Note: the PDK is modified. The flow below ran on IHP SG13G2 with a modified .lib file, in which the cells' delays, pin capacitances and power were randomly rescaled. The results are therefore not those of the original IHP SG13G2. The other PDK files (.lef, .gds, wire RC) are unchanged.

<file path="src/rtl/ip_frame_driver.sv">
// Host-side initiator for the image-filter IP: buffers an 8x8 frame, replays it, issues the mode, forwards 64 results.
// Latency: all outputs registered; a result appears on res_* one cycle after its out_valid beat.
// Backpressure: host command/pixel streams are valid/ready (ready registered); the result stream has none.
module ip_frame_driver #(
    parameter int N_PIX   = 64,
    parameter int PIX_W   = 8,
    parameter int RES_W   = 12,
    parameter int TIMEOUT = 16
) (
    input  logic             clk,
    input  logic             rst,
    input  logic             cmd_valid,
    output logic             cmd_ready,
    input  logic [1:0]       cmd_mode,
    input  logic             cmd_new_img,
    input  logic             s_pix_valid,
    output logic             s_pix_ready,
    input  logic [PIX_W-1:0] s_pix_data,
    output logic             in_valid_1,
    output logic [PIX_W-1:0] in_image,
    output logic             in_valid_2,
    output logic [1:0]       in_mode,
    input  logic             out_valid,
    input  logic [RES_W-1:0] out_number,
    output logic             res_valid,
    output logic [RES_W-1:0] res_data,
    output logic [5:0]       res_index,
    output logic             res_last,
    output logic             busy,
    output logic             err_mode,
    output logic             err_timeout,
    output logic             err_proto
);

    localparam logic [5:0] LAST_IDX = 6'(N_PIX - 1);
    // WAIT is entered with the timer at 1, so timer==TIMEOUT-1 is the last cycle an out_valid is still accepted.
    localparam logic [5:0] TO_LAST  = 6'(TIMEOUT - 1);

    typedef enum logic [2:0] {
        S_IDLE,
        S_LOAD,
        S_SEND,
        S_MODE,
        S_WAIT,
        S_RECV,
        S_COOL
    } state_t;

    state_t           state, state_nxt;
    logic [5:0]       wr_cnt, wr_cnt_nxt;
    logic [5:0]       send_cnt, send_cnt_nxt;
    logic [5:0]       rd_cnt, rd_cnt_nxt;
    logic [5:0]       timer, timer_nxt;
    logic [1:0]       mode_q, mode_nxt;
    logic             img_held, img_held_nxt;
    logic             err_mode_nxt, err_timeout_nxt, err_proto_nxt;
    logic             res_valid_nxt, res_last_nxt;
    logic [RES_W-1:0] res_data_nxt;
    logic [5:0]       res_index_nxt;
    logic             in_valid_1_nxt, in_valid_2_nxt;
    logic [PIX_W-1:0] in_image_nxt;
    logic [1:0]       in_mode_nxt;
    logic             cmd_acc, pix_acc, pix_wr;

    logic [PIX_W-1:0] pix_buf [N_PIX];

    assign cmd_acc = cmd_valid & cmd_ready;
    assign pix_acc = s_pix_valid & s_pix_ready;

    // Next-state, counter, flag and output computation; outputs are registered from the next state.
    always_comb begin
        state_nxt       = state;
        wr_cnt_nxt      = wr_cnt;
        send_cnt_nxt    = send_cnt;
        rd_cnt_nxt      = rd_cnt;
        timer_nxt       = timer;
        mode_nxt        = mode_q;
        img_held_nxt    = img_held;
        err_mode_nxt    = err_mode;
        err_timeout_nxt = err_timeout;
        err_proto_nxt   = err_proto;
        res_valid_nxt   = 1'b0;
        res_data_nxt    = '0;
        res_index_nxt   = '0;
        res_last_nxt    = 1'b0;
        pix_wr          = 1'b0;

        case (state)
            S_IDLE: begin
                if (cmd_acc) begin
                    mode_nxt = cmd_mode;
                    if (cmd_mode == 2'd3) begin
                        err_mode_nxt = 1'b1;
                    end else if (cmd_new_img || !img_held) begin
                        state_nxt  = S_LOAD;
                        wr_cnt_nxt = '0;
                    end else begin
                        state_nxt = S_MODE;
                    end
                end
            end
            S_LOAD: begin
                if (pix_acc) begin
                    pix_wr = 1'b1;
                    if (wr_cnt == LAST_IDX) begin
                        state_nxt    = S_SEND;
                        wr_cnt_nxt   = '0;
                        send_cnt_nxt = '0;
                    end else begin
                        wr_cnt_nxt = wr_cnt + 6'd1;
                    end
                end
            end
            S_SEND: begin
                if (send_cnt == LAST_IDX) begin
                    state_nxt    = S_MODE;
                    send_cnt_nxt = '0;
                    img_held_nxt = 1'b1;
                end else begin
                    send_cnt_nxt = send_cnt + 6'd1;
                end
            end
            S_MODE: begin
                state_nxt  = S_WAIT;
                timer_nxt  = 6'd1;
                rd_cnt_nxt = '0;
            end
            S_WAIT: begin
                if (out_valid) begin
                    state_nxt  = S_RECV;
                    rd_cnt_nxt = 6'd1;
                    timer_nxt  = '0;
                end else if (timer == TO_LAST) begin
                    state_nxt       = S_IDLE;
                    err_timeout_nxt = 1'b1;
                    timer_nxt       = '0;
                end else begin
                    timer_nxt = timer + 6'd1;
                end
            end
            S_RECV: begin
                if (out_valid) begin
                    if (rd_cnt == LAST_IDX) begin
                        state_nxt  = S_COOL;
                        rd_cnt_nxt = '0;
                    end else begin
                        rd_cnt_nxt = rd_cnt + 6'd1;
                    end
                end else begin
                    // A gap mid-frame abandons the frame; the partial result set is not padded out.
                    state_nxt     = S_IDLE;
                    err_proto_nxt = 1'b1;
                    rd_cnt_nxt    = '0;
                end
            end
            S_COOL: begin
                state_nxt = S_IDLE;
            end
            default: begin
                state_nxt = S_IDLE;
            end
        endcase

        // Result beats are forwarded from WAIT (beat 0) and RECV; COOL swallows any IP tail.
        if ((state == S_WAIT || state == S_RECV) && out_valid) begin
            res_valid_nxt = 1'b1;
            res_data_nxt  = out_number;
            res_index_nxt = rd_cnt;
            res_last_nxt  = (rd_cnt == LAST_IDX);
        end
        if ((state == S_IDLE || state == S_LOAD || state == S_SEND || state == S_MODE) && out_valid) begin
            err_proto_nxt = 1'b1;
        end

        in_valid_1_nxt = (state_nxt == S_SEND);
        in_image_nxt   = in_valid_1_nxt ? pix_buf[send_cnt_nxt] : '0;
        in_valid_2_nxt = (state_nxt == S_MODE);
        in_mode_nxt    = in_valid_2_nxt ? mode_nxt : 2'd0;
    end

    // State register.
    always_ff @(posedge clk) begin
        if (rst) begin
            state <= S_IDLE;
        end else begin
            state <= state_nxt;
        end
    end

    // Counters, held-frame flag, sticky errors and registered outputs.
    always_ff @(posedge clk) begin
        if (rst) begin
            wr_cnt      <= '0;
            send_cnt    <= '0;
            rd_cnt      <= '0;
            timer       <= '0;
            mode_q      <= '0;
            img_held    <= 1'b0;
            err_mode    <= 1'b0;
            err_timeout <= 1'b0;
            err_proto   <= 1'b0;
            res_valid   <= 1'b0;
            res_data    <= '0;
            res_index   <= '0;
            res_last    <= 1'b0;
            in_valid_1  <= 1'b0;
            in_image    <= '0;
            in_valid_2  <= 1'b0;
            in_mode     <= '0;
            cmd_ready   <= 1'b0;
            s_pix_ready <= 1'b0;
            busy        <= 1'b0;
        end else begin
            wr_cnt      <= wr_cnt_nxt;
            send_cnt    <= send_cnt_nxt;
            rd_cnt      <= rd_cnt_nxt;
            timer       <= timer_nxt;
            mode_q      <= mode_nxt;
            img_held    <= img_held_nxt;
            err_mode    <= err_mode_nxt;
            err_timeout <= err_timeout_nxt;
            err_proto   <= err_proto_nxt;
            res_valid   <= res_valid_nxt;
            res_data    <= res_data_nxt;
            res_index   <= res_index_nxt;
            res_last    <= res_last_nxt;
            in_valid_1  <= in_valid_1_nxt;
            in_image    <= in_image_nxt;
            in_valid_2  <= in_valid_2_nxt;
            in_mode     <= in_mode_nxt;
            cmd_ready   <= (state_nxt == S_IDLE);
            s_pix_ready <= (state_nxt == S_LOAD);
            busy        <= (state_nxt != S_IDLE);
        end
    end

    // Frame buffer write; storage only, so no reset.
    always_ff @(posedge clk) begin
        if (pix_wr) begin
            pix_buf[wr_cnt] <= s_pix_data;
        end
    end

endmodule

</file>
<file path="config.mk">
export PLATFORM = ihp-sg13g2
export DESIGN_NAME = ip_frame_driver
export DESIGN_NICKNAME = d
export VERILOG_FILES = /design/src/rtl/ip_frame_driver.sv
export SDC_FILE = /design/constraint.sdc
export NUM_CORES = 1
export LEC_CHECK = 0
export BUFFER_PORTS_ARGS = -buffer_cell sg13g2_buf_1
export CORE_ASPECT_RATIO = 0.7
export CORE_MARGIN = 30
export CORE_UTILIZATION = 37
export DETAILED_ROUTE_END_ITERATION = 12
export LIB_FILES = /design/modified/sg13g2_stdcell_typ_1p20V_25C.lib
export MAX_ROUTING_LAYER = Metal4
export PLACE_DENSITY = 0.54
export RECOVER_POWER = 50
export SLEW_MARGIN = 5
export SYNTH_ARGS = -nofsm -noshare
export SYNTH_HDL_FRONTEND = slang
export SYNTH_SLANG_ARGS = --single-unit
</file>
<file path="constraint.sdc">
create_clock -name clk -period 1.5 [get_ports clk]
set_input_delay 0.15 -clock clk [delete_from_list [all_inputs] [get_ports clk]]
set_output_delay 0.15 -clock clk [all_outputs]
set_load 0.005 [all_outputs]
</file>
<file path="ihp-sg13g2_excerpts/config.mk">
# Some lines of ihp-sg13g2/config.mk
# A value set with ?= is a default, which the design's own settings replace.
export DONT_USE_CELLS += \
sg13g2_lgcp_1 \
sg13g2_sighold \
sg13g2_slgcp_1 \
sg13g2_dfrbp_2
export IO_PLACER_V ?= Metal2
export IO_PLACER_H ?= Metal3
export CORE_MARGIN ?= 17.5
export PLACE_DENSITY ?= 0.65
export MIN_ROUTING_LAYER    ?= Metal2
export MAX_ROUTING_LAYER    ?= Metal5
</file>
<file path="ihp-sg13g2_excerpts/tech.lef">
# Some lines of ihp-sg13g2/lef/sg13g2_tech.lef
LAYER Metal2
  TYPE ROUTING ;
  DIRECTION VERTICAL ;
  PITCH 0.48 ;
  WIDTH 0.20 ;
END Metal2
LAYER Metal3
  TYPE ROUTING ;
  DIRECTION HORIZONTAL ;
  PITCH 0.42 ;
  WIDTH 0.20 ;
END Metal3
LAYER Metal4
  TYPE ROUTING ;
  DIRECTION VERTICAL ;
  PITCH 0.48 ;
  WIDTH 0.20 ;
END Metal4
LAYER Metal5
  TYPE ROUTING ;
  DIRECTION HORIZONTAL ;
  PITCH 0.42 ;
  WIDTH 0.20 ;
END Metal5
# Some lines of ihp-sg13g2/lef/sg13g2_stdcell.lef
SITE CoreSite
  CLASS CORE ;
  SIZE 0.48 BY 3.78 ;
END CoreSite
</file>
<file path="ihp-sg13g2_excerpts/setRC.tcl">
# Some lines of ihp-sg13g2/setRC.tcl
# Resistance in kohm and capacitance in pF, per um of wire. Final timing uses extracted values instead.
set_layer_rc -layer Metal2 -resistance 2.53519E-03 -capacitance 1.69121E-04
set_layer_rc -layer Metal3 -resistance 1.54329E-03 -capacitance 1.82832E-04
set_layer_rc -layer Metal4 -resistance 6.31424E-04 -capacitance 1.66454E-04
set_layer_rc -layer Metal5 -resistance 6.84051E-04 -capacitance 8.57431E-05
set_wire_rc -signal -resistance 2.07259E-03 -capacitance 1.73072E-04
set_wire_rc -clock -resistance 2.48603E-03 -capacitance 1.44812E-04
</file>
<file path="ihp-sg13g2_excerpts/modified/cells.lib">
/* modified .lib: these are not the original PDK's values */
/* An excerpt, not the whole library; the values are the modified ones that the flow read. It holds,
   for a selection of cell families, the type with the most instances after synthesis of run 1. Some
   cells of the worst setup path after layout of run 1 are included. Some of that path's arcs have
   their delay table, with only the index points near the path's slews and loads. Of an arc's
   conditions, only those that set its delay on the path are kept. The other tables are samples, cut
   to their first index points. Other cells, attributes and tables are omitted. */
/* /design/modified/sg13g2_stdcell_typ_1p20V_25C.lib (modified) */
library (sg13g2_stdcell_typ_1p20V_25C) {
  delay_model : table_lookup;
  capacitive_load_unit (1,pf);
  leakage_power_unit : "1pW";
  time_unit : "1ns";
  voltage_unit : "1V";
  nom_voltage : 1.2;
  power_lut_template (POWER_7x7ds1) {
    variable_1 : input_transition_time;
    variable_2 : total_output_net_capacitance;
  }
  lu_table_template (TIMING_DELAY_7x7ds1) {
    variable_1 : input_net_transition;
    variable_2 : total_output_net_capacitance;
  }
  power_lut_template (passive_POWER_7x1ds1) {
    variable_1 : input_transition_time;
  }
  cell (sg13g2_a21oi_1) {
    area : 9.072;
    cell_leakage_power : 104.174;
    pin (Y) {
      direction : "output";
      function : "!((A1*A2)+B1)";
    }
    pin (A1) {
      direction : "input";
      capacitance : 0.00235086;
    }
    pin (A2) {
      direction : "input";
      capacitance : 0.0023786;
    }
    pin (B1) {
      direction : "input";
      capacitance : 0.00224507;
    }
  }
  cell (sg13g2_a221oi_1) {
    area : 14.5152;
    pin (Y) {
      direction : "output";
      function : "!((A1*A2)+(B1*B2)+C1)";
      timing () {
        related_pin : "B2";
        timing_sense : negative_unate;
        timing_type : combinational;
        when : "(A1 * !A2 * B1 * !C1)";
        cell_rise (TIMING_DELAY_7x7ds1) {
          index_1 ("0.0186, 0.0966");
          index_2 ("0.001, 0.0234");
          values ( \
            "0.0558147, 0.159588", \
            "0.0708588, 0.175547" \
          );
        }
      }
    }
    pin (A1) {
      direction : "input";
      capacitance : 0.00231391;
    }
    pin (A2) {
      direction : "input";
      capacitance : 0.00234193;
    }
    pin (B1) {
      direction : "input";
      capacitance : 0.00228113;
    }
    pin (B2) {
      direction : "input";
      capacitance : 0.00235606;
    }
    pin (C1) {
      direction : "input";
      capacitance : 0.0022276;
    }
  }
  cell (sg13g2_and3_1) {
    area : 12.7008;
    cell_leakage_power : 127.596;
    pin (X) {
      direction : "output";
      function : "(A*B*C)";
    }
    pin (A) {
      direction : "input";
      capacitance : 0.00294144;
    }
    pin (B) {
      direction : "input";
      capacitance : 0.00291672;
    }
    pin (C) {
      direction : "input";
      capacitance : 0.00292608;
    }
  }
  cell (sg13g2_and4_1) {
    area : 14.5152;
    pin (X) {
      direction : "output";
      function : "(A*B*C*D)";
      timing () {
        related_pin : "B";
        timing_sense : positive_unate;
        timing_type : combinational;
        cell_fall (TIMING_DELAY_7x7ds1) {
          index_1 ("0.0186, 0.0966, 0.174, 0.3294");
          index_2 ("0.001, 0.0234");
          values ( \
            "0.0441773, 0.0810906", \
            "0.0681798, 0.105747", \
            "0.0841293, 0.122787", \
            "0.107156, 0.148376" \
          );
        }
      }
    }
    pin (A) {
      direction : "input";
      capacitance : 0.00274893;
    }
    pin (B) {
      direction : "input";
      capacitance : 0.00289512;
    }
    pin (C) {
      direction : "input";
      capacitance : 0.00288978;
    }
    pin (D) {
      direction : "input";
      capacitance : 0.00289901;
    }
  }
  cell (sg13g2_buf_1) {
    area : 7.2576;
    cell_leakage_power : 62.8807;
    pin (X) {
      direction : "output";
      function : "A";
      timing () {
        related_pin : "A";
        timing_sense : positive_unate;
        timing_type : combinational;
        cell_fall (TIMING_DELAY_7x7ds1) {
          index_1 ("0.0186, 0.0966, 0.174");
          index_2 ("0.0234, 0.039");
          values ( \
            "0.0625768, 0.0828089", \
            "0.0824389, 0.102709", \
            "0.0948091, 0.115143" \
          );
        }
      }
    }
    pin (A) {
      direction : "input";
      capacitance : 0.0026029;
    }
  }
  cell (sg13g2_dfrbpq_1) {
    area : 48.9888;
    cell_leakage_power : 296.099;
    pin (Q) {
      direction : "output";
      function : "IQ";
      timing () {
        related_pin : "CLK";
        timing_sense : non_unate;
        timing_type : rising_edge;
        cell_fall (TIMING_DELAY_7x7ds1) {
          index_1 ("0.0186, 0.0966, 0.174");
          index_2 ("0.001, 0.0234");
          values ( \
            "0.124971, 0.169386", \
            "0.155434, 0.199951", \
            "0.175913, 0.220407" \
          );
        }
      }
    }
    pin (CLK) {
      direction : "input";
      capacitance : 0.00265889;
      internal_power () {
        rise_power (passive_POWER_7x1ds1) {
          index_1 ("0.0186, 0.0966, 0.174");
          values ( \
            "0.0151341, 0.0146049, 0.0146411" \
          );
        }
      }
    }
    pin (D) {
      direction : "input";
      capacitance : 0.00136284;
    }
    pin (RESET_B) {
      direction : "input";
      capacitance : 0.00488319;
    }
    ff (IQ,IQN) {
      clear : "RESET_B'";
      clocked_on : "CLK";
      next_state : "D";
    }
  }
  cell (sg13g2_inv_1) {
    area : 5.4432;
    cell_leakage_power : 35.9118;
    pin (Y) {
      direction : "output";
      function : "!(A)";
      timing () {
        related_pin : "A";
        timing_sense : negative_unate;
        timing_type : combinational;
        cell_rise (TIMING_DELAY_7x7ds1) {
          index_1 ("0.0186, 0.0966");
          index_2 ("0.001, 0.0234");
          values ( \
            "0.0115162, 0.0475423", \
            "0.0223067, 0.0713322" \
          );
        }
      }
    }
    pin (A) {
      direction : "input";
      capacitance : 0.00237998;
    }
  }
  cell (sg13g2_mux2_1) {
    area : 18.144;
    cell_leakage_power : 258.656;
    pin (X) {
      direction : "output";
      function : "(!S*A0)+(S*A1)";
      timing () {
        related_pin : "A0";
        timing_sense : positive_unate;
        timing_type : combinational;
        cell_rise (TIMING_DELAY_7x7ds1) {
          index_1 ("0.0186, 0.0966, 0.174");
          index_2 ("0.001, 0.0234, 0.039");
          values ( \
            "0.0715415, 0.135491, 0.175688", \
            "0.103701, 0.167952, 0.208236", \
            "0.125585, 0.190644, 0.231058" \
          );
        }
      }
      internal_power () {
        related_pin : "S";
        rise_power (POWER_7x7ds1) {
          index_1 ("0.0186, 0.0966");
          index_2 ("0.001, 0.0234");
          values ( \
            "0.0137059, 0.0142806", \
            "0.013568, 0.0141136" \
          );
        }
      }
    }
    pin (A0) {
      direction : "input";
      capacitance : 0.00322544;
    }
    pin (A1) {
      direction : "input";
      capacitance : 0.00334615;
    }
    pin (S) {
      direction : "input";
      capacitance : 0.00585836;
    }
  }
  cell (sg13g2_nand3_1) {
    area : 9.072;
    cell_leakage_power : 41.8487;
    pin (Y) {
      direction : "output";
      function : "!(A*B*C)";
      timing () {
        related_pin : "A";
        timing_sense : negative_unate;
        timing_type : combinational;
        cell_fall (TIMING_DELAY_7x7ds1) {
          index_1 ("0.0186, 0.0966, 0.174");
          index_2 ("0.001, 0.0234, 0.039");
          values ( \
            "0.0395366, 0.162219, 0.245975", \
            "0.0624785, 0.195373, 0.279607", \
            "0.0770699, 0.227096, 0.312997" \
          );
        }
      }
      internal_power () {
        related_pin : "C";
        rise_power (POWER_7x7ds1) {
          index_1 ("0.0186, 0.0966");
          index_2 ("0.001, 0.0234");
          values ( \
            "0.00302688, 0.00304222", \
            "0.00275363, 0.0029049" \
          );
        }
      }
    }
    pin (A) {
      direction : "input";
      capacitance : 0.00230382;
    }
    pin (B) {
      direction : "input";
      capacitance : 0.00240759;
    }
    pin (C) {
      direction : "input";
      capacitance : 0.00238334;
    }
  }
  cell (sg13g2_nor2_1) {
    area : 7.2576;
    cell_leakage_power : 43.1202;
    pin (Y) {
      direction : "output";
      function : "!(A+B)";
    }
    pin (A) {
      direction : "input";
      capacitance : 0.00237173;
    }
    pin (B) {
      direction : "input";
      capacitance : 0.00227687;
    }
  }
  cell (sg13g2_nor4_2) {
    area : 21.7728;
    pin (Y) {
      direction : "output";
      function : "!(A+B+C+D)";
      timing () {
        related_pin : "B";
        timing_sense : negative_unate;
        timing_type : combinational;
        cell_rise (TIMING_DELAY_7x7ds1) {
          index_1 ("0.0186, 0.0966, 0.174");
          index_2 ("0.001, 0.0468, 0.078");
          values ( \
            "0.0617132, 0.221101, 0.328119", \
            "0.0764278, 0.236587, 0.343819", \
            "0.0860047, 0.248902, 0.356361" \
          );
        }
      }
    }
    pin (A) {
      direction : "input";
      capacitance : 0.00449193;
    }
    pin (B) {
      direction : "input";
      capacitance : 0.00445938;
    }
    pin (C) {
      direction : "input";
      capacitance : 0.00442421;
    }
    pin (D) {
      direction : "input";
      capacitance : 0.0043165;
    }
  }
  cell (sg13g2_o21ai_1) {
    area : 9.072;
    cell_leakage_power : 101.312;
    pin (Y) {
      direction : "output";
      function : "!((A1+A2)*B1)";
      timing () {
        related_pin : "A2";
        timing_sense : negative_unate;
        timing_type : combinational;
        cell_fall (TIMING_DELAY_7x7ds1) {
          index_1 ("0.174, 0.3294");
          index_2 ("0.001, 0.0234");
          values ( \
            "0.0413992, 0.108709", \
            "0.049666, 0.134315" \
          );
        }
      }
    }
    pin (A1) {
      direction : "input";
      capacitance : 0.00310183;
    }
    pin (A2) {
      direction : "input";
      capacitance : 0.00307335;
    }
    pin (B1) {
      direction : "input";
      capacitance : 0.00295286;
    }
  }
  cell (sg13g2_or2_1) {
    area : 9.072;
    cell_leakage_power : 87.3202;
    pin (X) {
      direction : "output";
      function : "(A+B)";
      timing () {
        related_pin : "A";
        timing_sense : positive_unate;
        timing_type : combinational;
        cell_rise (TIMING_DELAY_7x7ds1) {
          index_1 ("0.0186, 0.0966");
          index_2 ("0.001, 0.0234");
          values ( \
            "0.0546757, 0.118671", \
            "0.0907245, 0.155227" \
          );
        }
      }
    }
    pin (A) {
      direction : "input";
      capacitance : 0.00251812;
    }
    pin (B) {
      direction : "input";
      capacitance : 0.00234306;
    }
  }
  cell (sg13g2_tiehi) {
    area : 7.2576;
    cell_leakage_power : 51.0982;
    pin (L_HI) {
      direction : "output";
      function : "1";
    }
  }
  cell (sg13g2_xnor2_1) {
    area : 14.5152;
    cell_leakage_power : 157.761;
    pin (Y) {
      direction : "output";
      function : "!(A^B)";
      timing () {
        related_pin : "A";
        timing_sense : non_unate;
        timing_type : combinational;
        cell_rise (TIMING_DELAY_7x7ds1) {
          index_1 ("0.0186, 0.0966, 0.174");
          index_2 ("0.001, 0.0234, 0.039");
          values ( \
            "0.041885, 0.14354, 0.212787", \
            "0.0630921, 0.168309, 0.237837", \
            "0.0762663, 0.189703, 0.259831" \
          );
        }
      }
    }
    pin (A) {
      direction : "input";
      capacitance : 0.00460987;
    }
    pin (B) {
      direction : "input";
      capacitance : 0.00417241;
    }
  }
}
</file>
(results with the modified .lib)
---- Use of the excerpt's cells after synthesis of run 1 ----
instances and area
  cell type                      count  area of all instances (um2)
  dfrbpq_1                       580    28,413.5
  mux2_1                         575    10,432.8
  nand3_1                        246    2,231.7
  o21ai_1                        218    1,977.7
  buf_1                          212    1,538.6
  a21oi_1                        128    1,161.2
  nor2_1                         104    754.8
  and3_1                         57     723.9
  a221oi_1                       51     740.3
  and4_1                         34     493.5
  inv_1                          24     130.6
  or2_1                          12     108.9
  xnor2_1                        8      116.1
  tiehi                          1      7.3
  types not in the excerpt (20)  610    5,672.2
  total                          2,860  54,503.2

---- Cell delays on the worst setup path of the routed design of run 1 ----
With extracted wires. A load is pins plus wire; the timer also models wire resistance, so a delay can differ from the table's value at that load.
start of the path
  path type ............................... register to register
  launch clock arrival .................... 0.1963 ns
arcs
  cell type  arc       edge in and out  input wire delay (ns)  slew at the input (ns)  output load (pF)  arc delay (ns)  output arrival (ns)
  dfrbpq_1   CLK to Q  rise to fall     0.0000                 0.0135                  0.0101            0.1409          0.3372
  buf_1      A to X    fall to fall     0.0001                 0.0320                  0.0310            0.0758          0.4131
  buf_2      A to X    fall to fall     0.0002                 0.0590                  0.0436            0.0792          0.4926
  buf_1      A to X    fall to fall     0.0005                 0.0463                  0.0384            0.0884          0.5815
  a221oi_1   B2 to Y   fall to rise     0.0008                 0.0720                  0.0074            0.0962          0.6784
  or2_1      A to X    rise to rise     0.0001                 0.0826                  0.0162            0.1278          0.8063
  buf_8      A to X    rise to rise     0.0002                 0.0721                  0.0598            0.0604          0.8668
  buf_2      A to X    rise to rise     0.0006                 0.0251                  0.0412            0.0692          0.9366
  buf_2      A to X    rise to rise     0.0008                 0.0537                  0.0398            0.0762          1.0136
  buf_2      A to X    rise to rise     0.0015                 0.0524                  0.0310            0.0683          1.0834
  nand3_1    A to Y    rise to fall     0.0010                 0.0423                  0.0147            0.1233          1.2078
  and4_1     B to X    fall to fall     0.0003                 0.1274                  0.0065            0.0838          1.2919
  nor4_2     B to Y    fall to rise     0.0001                 0.0218                  0.0380            0.1902          1.4822
  o21ai_1    A2 to Y   rise to fall     0.0018                 0.2114                  0.0017            0.0456          1.5296
end of the path
  data arrival time ....................... 1.5296 ns
  required time ........................... 1.5997 ns
  setup slack ............................. 0.0701 ns

(results with the modified .lib)
==> flow_summary.ini, run 1 <==
[synth]
ys.flop_type = dfrbpq_1
syn_area_per_cell_um2 = 19.1
synth_seq_cells = 580
syn_inst = 2860
ys_warn_count = 1
netlist_area_um2 = 54500
yosysSeqAreaShare_pct = 52.1
synth_cell_types = 34

[global_route]
grt-ovfl-total = 0
use_metal3_pct = 16.3
grt_pass1_wl_mm = 196
grt_pass1_vias = 24900
use_metal4_pct = 0.101
antenna_found_initial = 0
grt_most_used_layer = Metal2
use_metal2_pct = 18.1
grt_usage_pct = 11.9
grt_max_degree = 17

[sta]
grt_setup_unrepaired = true
fin_hold_ws_ps = 87.6
finClkSkew_ps = 14.2
drv_fanout = 1
slew_headroom_pct = 88.9
hold_violations = 0
worstMarginPinSlew_ps = 277
setup_viol = 0
finalMaxSlewViolations = 0
fin_ws_ps = 70.1
fmax_ghz = 0.699
finalCritPeriodShare_pct = 95.3
tns_ps = 0
fin_crit_ps = 1430

[cells_and_area]
nets = 3784
final_area_um2 = 65100
mostFrequentLayoutCells = tiehi, dfrbpq_1, mux2_1
final_common_cell = tiehi
drive_gt1_share_pct = 6.54
final_core_util_pct = 44.7
final_cells = 3762
diodes = 0
synthToLayoutAreaGrowth_pct = 19.5

[placed_design]
port_buffers = 65
dp_cells = 3629
pre_cts_ws_ps = -328
dpl.hpwl_mm = 104
globalplace.congestion = 0.622
post_dp_cell_area_um2 = 60000

[die]
die_h_um = 381
die_w_um = 519
coreArea_um2 = 146000
num_rows = 84
n_tap_cell = 0
io-pin-count = 66
start_util_pct = 37.4
die_area_um2 = 198000

[critical_path]
critical_path_class = reg2reg
rr_startpoint = state[1]
path_max_fanout = 8
worst-endpoint-required_ps = 1600
startpoint = state[1]
crit_arrival_ps = 1530
end_kind = flip-flop
critPathLaunchType = flip-flop

[detailed_routing]
drc = 0
ant_nets = 0
wl_metal3_mm = 69.9
first_iter_violations = 1218
wl_metal4_mm = 2.97
num_vias = 23300
wl_metal2_mm = 60.7
drt-total-wl_mm = 134
first_pass_iters = 7
vias_per_cell = 6.19
avgRoutedWirePerCell_um = 35.5

[cts]
clk_transition_reported_paths_ps = 10
cts.path.max_buffers = 3
cts.sinks = 580
cts_buffers = 90
clk_latency_ps = 200
cts_tree = done
root_buffer = buf_16
htree_num_levels = 4

[status]
status = complete, but fails checks
violations = fanout limit

[pwr]
leakagePower_nw = 4580
p_total_mw = 44.3
power_density_nw_per_um2 = 680
irDropWorstVdd_mv = 17.5

[hold_path]
hp-start = cmd_mode[1]
min_path_type = in2reg

[run]
cap_violations = 0
## worst paths after layout
| check | endpoint | slack [ps] | depth (start not counted) |
|---|---|---|---|
| max reg2reg | in_image[2] | 70 | 13 |
| min reg2reg | err_proto | 200 | 2 |
| max | in_image[2] | 70 | 13 |
| min | err_mode | 90 | 3 |
## logic make-up (layout without fill, tap and decap cells)
| group | Yosys count | after routing | synth area share (%) |
|---|---|---|---|
| other | 1 | 580 | 0.0133 |
| AOI/OAI and AO/OA | 451 | 451 | 8.25 |
| xor gates and xnor gates | 9 | 9 | 0.240 |
| muxes | 575 | 575 | 19.1 |
| DFF | 580 | 580 | 52.1 |
| and+or+nand+nor | 871 | 871 | 14.5 |
| buffers and inverters | 373 | 696 | 5.71 |
## cell usage after synthesis (12+ instances only)
master / count / area share (%)
nor4_1: 34 / 0.68
a22oi_1: 37 / 0.74
mux2_1: 575 / 19
a221oi_1: 51 / 1.4
buf_2: 111 / 1.8
or2_1: 12 / 0.20
and3_1: 57 / 1.3
nor2b_1: 35 / 0.58
a21o_1: 17 / 0.40
a21oi_1: 128 / 2.1
o21ai_1: 218 / 3.6
nand2b_1: 18 / 0.30
and2_1: 51 / 0.85
and4_1: 34 / 0.91
nand4_1: 28 / 0.56
buf_4: 18 / 0.48
dfrbpq_1: 580 / 52
buf_1: 212 / 2.8
nand3_1: 246 / 4.1
inv_1: 24 / 0.24
nor2_1: 104 / 1.4
nor3_1: 36 / 0.60
nand2_1: 201 / 2.7
## timing repair
item / in CTS / in global routing
setup buffers: 8 / 20
pin swaps: 10 / 31
endpoints found under the hold margin: 12 / 0
hold buffers: 12 / 0
setup endpoints to repair: 6 / 15
resized for setup: 12 / 59
## cell type report
class,instances,area [µm²]
Sequential cell,580,28400
Inverter,25,140
Fill cell,8507,80400
Timing Repair Buffer,573,4830
Multi-Input combinational cell,1906,23100
Clock buffer,98,4420
Tie cell,580,4210
## sequential cells by signal, indices dropped and copies added, names as in the netlist, 2 cells and up
name and count:
in_image 8, in_mode 2, res_index 6, pix_buf 512, send_cnt 6, mode_q 2
timer 6, state 3, wr_cnt 6, rd_cnt 6, res_data 12
## routing by layer
| metal | vias up | part of all wire (%) |
|---|---|---|
| Metal1 | 11800 | - |
| Metal2 | 11000 | 45 |
| Metal3 | 514 | 52 |
| Metal4 | 0 | 2.2 |
| Metal5 | - | 0 |
## worst max-delay path, stage by stage (launching register included)
cell,delay [ps]
dfrbpq_1,140
buf_1,80
buf_2,80
buf_1,90
a221oi_1,100
or2_1,130
buf_8,60
buf_2,70
buf_2,80
buf_2,70
nand3_1,120
and4_1,80
nor4_2,190
o21ai_1,50
## power breakdown
part	switching [mW]	total [mW]	internal (mW)
combinational	0.535	0.730	0.194
clock	5.07	14.6	9.57
sequential	0.0253	28.9	28.9
total	5.63	44.3	38.7
(Power assumes the default switching activity.)
==> inputs of run 2 (changes only) <==
--- a/config.mk
+++ b/config.mk
@@ -8,11 +8,11 @@
 export BUFFER_PORTS_ARGS = -buffer_cell sg13g2_buf_1
 export CORE_ASPECT_RATIO = 0.7
 export CORE_MARGIN = 30
-export CORE_UTILIZATION = 37
+export CORE_UTILIZATION = 30
 export DETAILED_ROUTE_END_ITERATION = 12
 export LIB_FILES = /design/modified/sg13g2_stdcell_typ_1p20V_25C.lib
 export MAX_ROUTING_LAYER = Metal4
-export PLACE_DENSITY = 0.54
+export PLACE_DENSITY = 0.46
 export RECOVER_POWER = 50
 export SLEW_MARGIN = 5
 export SYNTH_ARGS = -nofsm -noshare
(results with the modified .lib)
==> flow_summary.ini, run 2 (synthesized netlist as in run 1, its figures left out) <==
[cts]
root_buffer = buf_16
clk_transition_reported_paths_ps = 10
clk_latency_ps = 210
cts.sinks = 580
cts_buffers = 90
cts_tree = done
htree_num_levels = 4
cts.path.max_buffers = 3

[cells_and_area]
mostFrequentLayoutCells = tiehi, dfrbpq_1, mux2_1
diodes = 0
final_area_um2 = 65200
nets = 3803
final_core_util_pct = 36.1
largest_reg_flops = 512
synthToLayoutAreaGrowth_pct = 19.6
final_common_cell = tiehi
top_regs = pix_buf: 512 flops, res_data: 12 flops, in_image: 8 flops
drive_gt1_share_pct = 6.08
largest-register = pix_buf

[global_route]
grt_usage_pct = 10.1
grt_pass1_wl_mm = 195
antenna_found_initial = 0
grt_max_degree = 17
grt-ovfl-total = 0
grt_pass1_vias = 24700

[die]
start_util_pct = 30.1
coreArea_um2 = 181000
die_area_um2 = 237000
io-pin-count = 66
die_h_um = 417
die_w_um = 569
num_rows = 94
n_tap_cell = 0

[critical_path]
crit_arrival_ps = 1560
path_max_fanout = 8
path_cells = or2_2 -> nor4_2 -> buf_4 -> buf_2 -> nand2_1 -> nand2_1 -> buf_8 -> buf_1 -> nand3_1 -> nand3_1 -> o21ai_1 -> buf_2 -> o21ai_1 -> buf_4 -> o21ai_1
critPathLaunchType = flip-flop
path_common_cell = o21ai_1
cp_slowest_stage_delay_ps = 160
worst-endpoint-required_ps = 1610
cp_slowest_cell = or2_2
rrSetupSlack_ps = 50
end_kind = flip-flop
critical_path_class = reg2reg

[placed_design]
pre_cts_ws_ps = -36.3
post_dp_cell_area_um2 = 60300
dpl.hpwl_mm = 105
globalplace.congestion = 0.570
port_buffers = 65

[status]
violations = fanout limit
status = complete, but fails checks

[sta]
drv_fanout = 1
slew_headroom_pct = 87.6
hold_violations = 0
fin_ws_ps = 53.5
fmax_ghz = 0.691
setup_viol = 0
finalCritPeriodShare_pct = 96.4
worstMarginPinSlew_ps = 310
finalMaxSlewViolations = 0
finClkSkew_ps = 17.2
fin_crit_ps = 1450
tns_ps = 0

[detailed_routing]
first_pass_iters = 4
drc = 0
ant_nets = 0
vias_per_cell = 5.97
num_vias = 22600
drt-total-wl_mm = 136
avgRoutedWirePerCell_um = 35.9
first_iter_violations = 960

[pwr]
irDropWorstVdd_mv = 26.4
power_density_nw_per_um2 = 681
leakagePower_nw = 6500

[hold_path]
min_path_type = in2reg

[run]
cap_violations = 0
==> run 2: cell count changes in the layout (fill, tap and decap cells not counted), moves of 2 or more <==
cell / delta
nand2_2: -2
nor2b_2: -2
nor4_1: +3
nor2b_1: +2
nor4_2: -3
nand2_1: +2
buf_1: +22
buf_4: -3
==> run 2: path summary, 6_finish.rpt <==
check,end,startpoint,cells after the start
max,in_image[6],state[2],15
min,err_mode,cmd_mode[0],3
max reg2reg,in_image[6],state[2],15
min reg2reg,err_proto,err_proto,2
==> run 2: layer usage <==
| layer | part of all wire, % | wire length (µm) | GRT usage, % |
|---|---|---|---|
| Metal2 | 46 | 61900 | 15.1 |
| Metal5 | 0 | 0 | - |
| Metal4 | 1.3 | 1730 | 0.0403 |
| Metal3 | 53 | 72000 | 14.2 |
==> run 2: metrics by stage <==
stage          power, mW  hold slack (ps)  cells
6_report            44.4             96.3   3781
3_5_place_dp        29.8              194   3655
5_1_grt             45.3             38.4   3781
3_3_place_gp        29.8              195   3655
4_1_cts             44.6             2.52   3768
2_1_floorplan       29.5              190   3439
==> run 2: power by group <==
| part | internal (mW) | total (mW) | switching, mW |
|---|---|---|---|
| clock | 9.57 | 14.7 | 5.14 |
| sequential | 28.9 | 28.9 | 0.0222 |
| combinational | 0.209 | 0.764 | 0.555 |
==> run 2: what timing repair did <==
action                                  CTS  global route
endpoints found under the setup margin    4             8
setup buffers                             3            14
hold buffers                             12             0
gates resized for setup                   4            24
pin swaps                                 4            27
endpoints found under the hold margin    12             0
==> run 2: worst max-delay path, delay by kind of cell (launching register included) <==
kind / cells / cell delay, ps
AOI/OAI and AO/OA: 3 / 230
buffers and inverters: 6 / 420
DFF: 1 / 130
and+or+nand+nor: 6 / 570
==> run 2: cell type report <==
| cell class | count | area [µm²] |
|---|---|---|
| Fill cell | 11400 | 116000 |
| Sequential cell | 580 | 28400 |
| Multi-Input combinational cell | 1906 | 23000 |
| Timing Repair Buffer | 592 | 4960 |
| Clock buffer | 98 | 4420 |
| Tie cell | 580 | 4210 |
| Inverter | 25 | 138 |
==> inputs of run 3 (changes only) <==
--- a/config.mk
+++ b/config.mk
@@ -9,6 +9,7 @@
 export CORE_ASPECT_RATIO = 0.7
 export CORE_MARGIN = 30
 export CORE_UTILIZATION = 30
+export CTS_BUF_LIST = sg13g2_buf_16
 export DETAILED_ROUTE_END_ITERATION = 12
 export LIB_FILES = /design/modified/sg13g2_stdcell_typ_1p20V_25C.lib
 export MAX_ROUTING_LAYER = Metal4
(results with the modified .lib)
==> flow_summary.ini, run 3 (synthesized netlist as in run 1, its figures left out) <==
[global_route]
grt_pass1_vias = 24700
grt_usage_pct = 10.1
grt_pass1_wl_mm = 195
antenna_found_initial = 0
grt-ovfl-total = 0
grt_max_degree = 17

[detailed_routing]
vias_per_cell = 5.97
wl_metal2_mm = 61.9
ant_nets = 0
avgRoutedWirePerCell_um = 35.9
wl_metal3_mm = 72.0
first_iter_violations = 961
first_pass_iters = 4
wl_metal4_mm = 1.73
drt-total-wl_mm = 136
num_vias = 22600
drc = 0

[sta]
fin_crit_ps = 1450
finClkSkew_ps = 17.2
slew_headroom_pct = 87.6
fmax_ghz = 0.692
finalCritPeriodShare_pct = 96.4
finalMaxSlewViolations = 0
drv_fanout = 1
fin_hold_ws_ps = 96.3
fin_ws_ps = 54.1
worstMarginPinSlew_ps = 310
setup_viol = 0
hold_violations = 0

[die]
num_rows = 94
die_h_um = 417
coreArea_um2 = 181000
io-pin-count = 66
n_tap_cell = 0
die_area_um2 = 237000
die_w_um = 569
start_util_pct = 30.1

[hold_path]
hp-start = cmd_mode[0]
min_path_type = in2reg
holdPathStages = 3
min_to = err_mode

[cells_and_area]
mostFrequentLayoutCells = tiehi, dfrbpq_1, mux2_1
synthToLayoutAreaGrowth_pct = 19.6
drive_gt1_share_pct = 6.08
largest_reg_flops = 512
top_regs = pix_buf: 512 flops, res_data: 12 flops, in_image: 8 flops
nets = 3803
largest-register = pix_buf
fillers = 11400
final_common_cell = tiehi
diodes = 0

[critical_path]
end_kind = flip-flop
rr_startpoint = state[2]
rr_endpoint = in_image[6]
crit_arrival_ps = 1560
critical_path_class = reg2reg
reg2regPathDepth = 15
path_max_fanout = 8
rrSetupSlack_ps = 50
critPathLaunchType = flip-flop
worst-endpoint-required_ps = 1610

[cts]
clk_transition_reported_paths_ps = 10
cts_buffers = 90
cts.sinks = 580
root_buffer = buf_16
cts.path.max_buffers = 3
htree_num_levels = 4
cts_tree = done
clk_latency_ps = 210

[pwr]
irDropWorstVdd_mv = 26.4
power_density_nw_per_um2 = 681
p_total_mw = 44.4
leakagePower_nw = 6500

[placed_design]
port_buffers = 65
globalplace.congestion = 0.570
pre_cts_ws_ps = -36.3
dpl.hpwl_mm = 105

[status]
status = complete, but fails checks
violations = fanout limit

[run]
cap_violations = 0
run 3: cell count changes in the layout (fill, tap and decap cells not counted):
cell and delta:
buf_8 -1, inv_4 +1
run 3: per-layer routing:
metal	vias to the layer above	part of all wire (%)	track usage, %
Metal5	-	0	-
Metal4	0	1.3	0.0403
Metal3	261	53	14.2
Metal2	10500	46	15.1
Metal1	11900	-	-
run 3: report_power, final:
group / internal [mW] / switching, mW
Combinational: 0.209 / 0.555
Sequential: 28.9 / 0.0222
Clock: 9.53 / 5.14
Total: 38.7 / 5.71
run 3: per-stage QoR:
step	instances	setup TNS [ps]	cell area, µm²	util (%)
2_1_floorplan	3439	0	58700	-
6_report	3781	0	65200	36.0
4_1_cts	3768	0	65000	35.9
3_3_place_gp	3655	-57.7	60300	33.4
3_5_place_dp	3655	-68.7	60300	33.4
5_1_grt	3781	-5.32	65200	36.0
run 3: what timing repair did:
| item | CTS | global route |
|---|---|---|
| hold buffers | 12 | 0 |
| gates resized for setup | 4 | 24 |
| setup endpoints to repair | 4 | 8 |
| setup buffers | 3 | 14 |
| cloned | 0 | 0 |
| pin swaps | 4 | 27 |
| endpoints found under the hold margin | 12 | 0 |
run 3: worst max-delay path, stage by stage, from the launching register on:
cell	delay (ps)
dfrbpq_1	130
or2_2	160
nor4_2	80
buf_4	80
buf_2	60
nand2_1	100
nand2_1	70
buf_8	60
buf_1	70
nand3_1	90
nand3_1	70
o21ai_1	50
buf_2	60
o21ai_1	160
buf_4	90
o21ai_1	20
run 3: how the worst max path moves through the flow:
| stage | from | endpoint | cells after the start |
|---|---|---|---|
| 4_1_cts | state[1] | in_image[4] | 15 |
| 5_1_grt | state[2] | in_image[4] | 17 |
| 3_5_place_dp | state[2] | in_image[6] | 15 |
| 3_3_place_gp | state[2] | in_image[6] | 15 |
| 2_1_floorplan | state[2] | in_image[5] | 15 |
| 6_report | state[2] | in_image[6] | 15 |
run 3: final cells by class:
| type | count | area (µm²) | area share [%] |
|---|---|---|---|
| sequential | 580 | 28400 | 43.6 |
| clock buffer | 97 | 4400 | 6.75 |
| multi-input combinational | 1906 | 23000 | 35.3 |
| clock inverter | 1 | 10.9 | 0.0167 |
| timing repair buffer | 592 | 4960 | 7.61 |
| tie | 580 | 4210 | 6.46 |
| inverter | 25 | 138 | 0.212 |
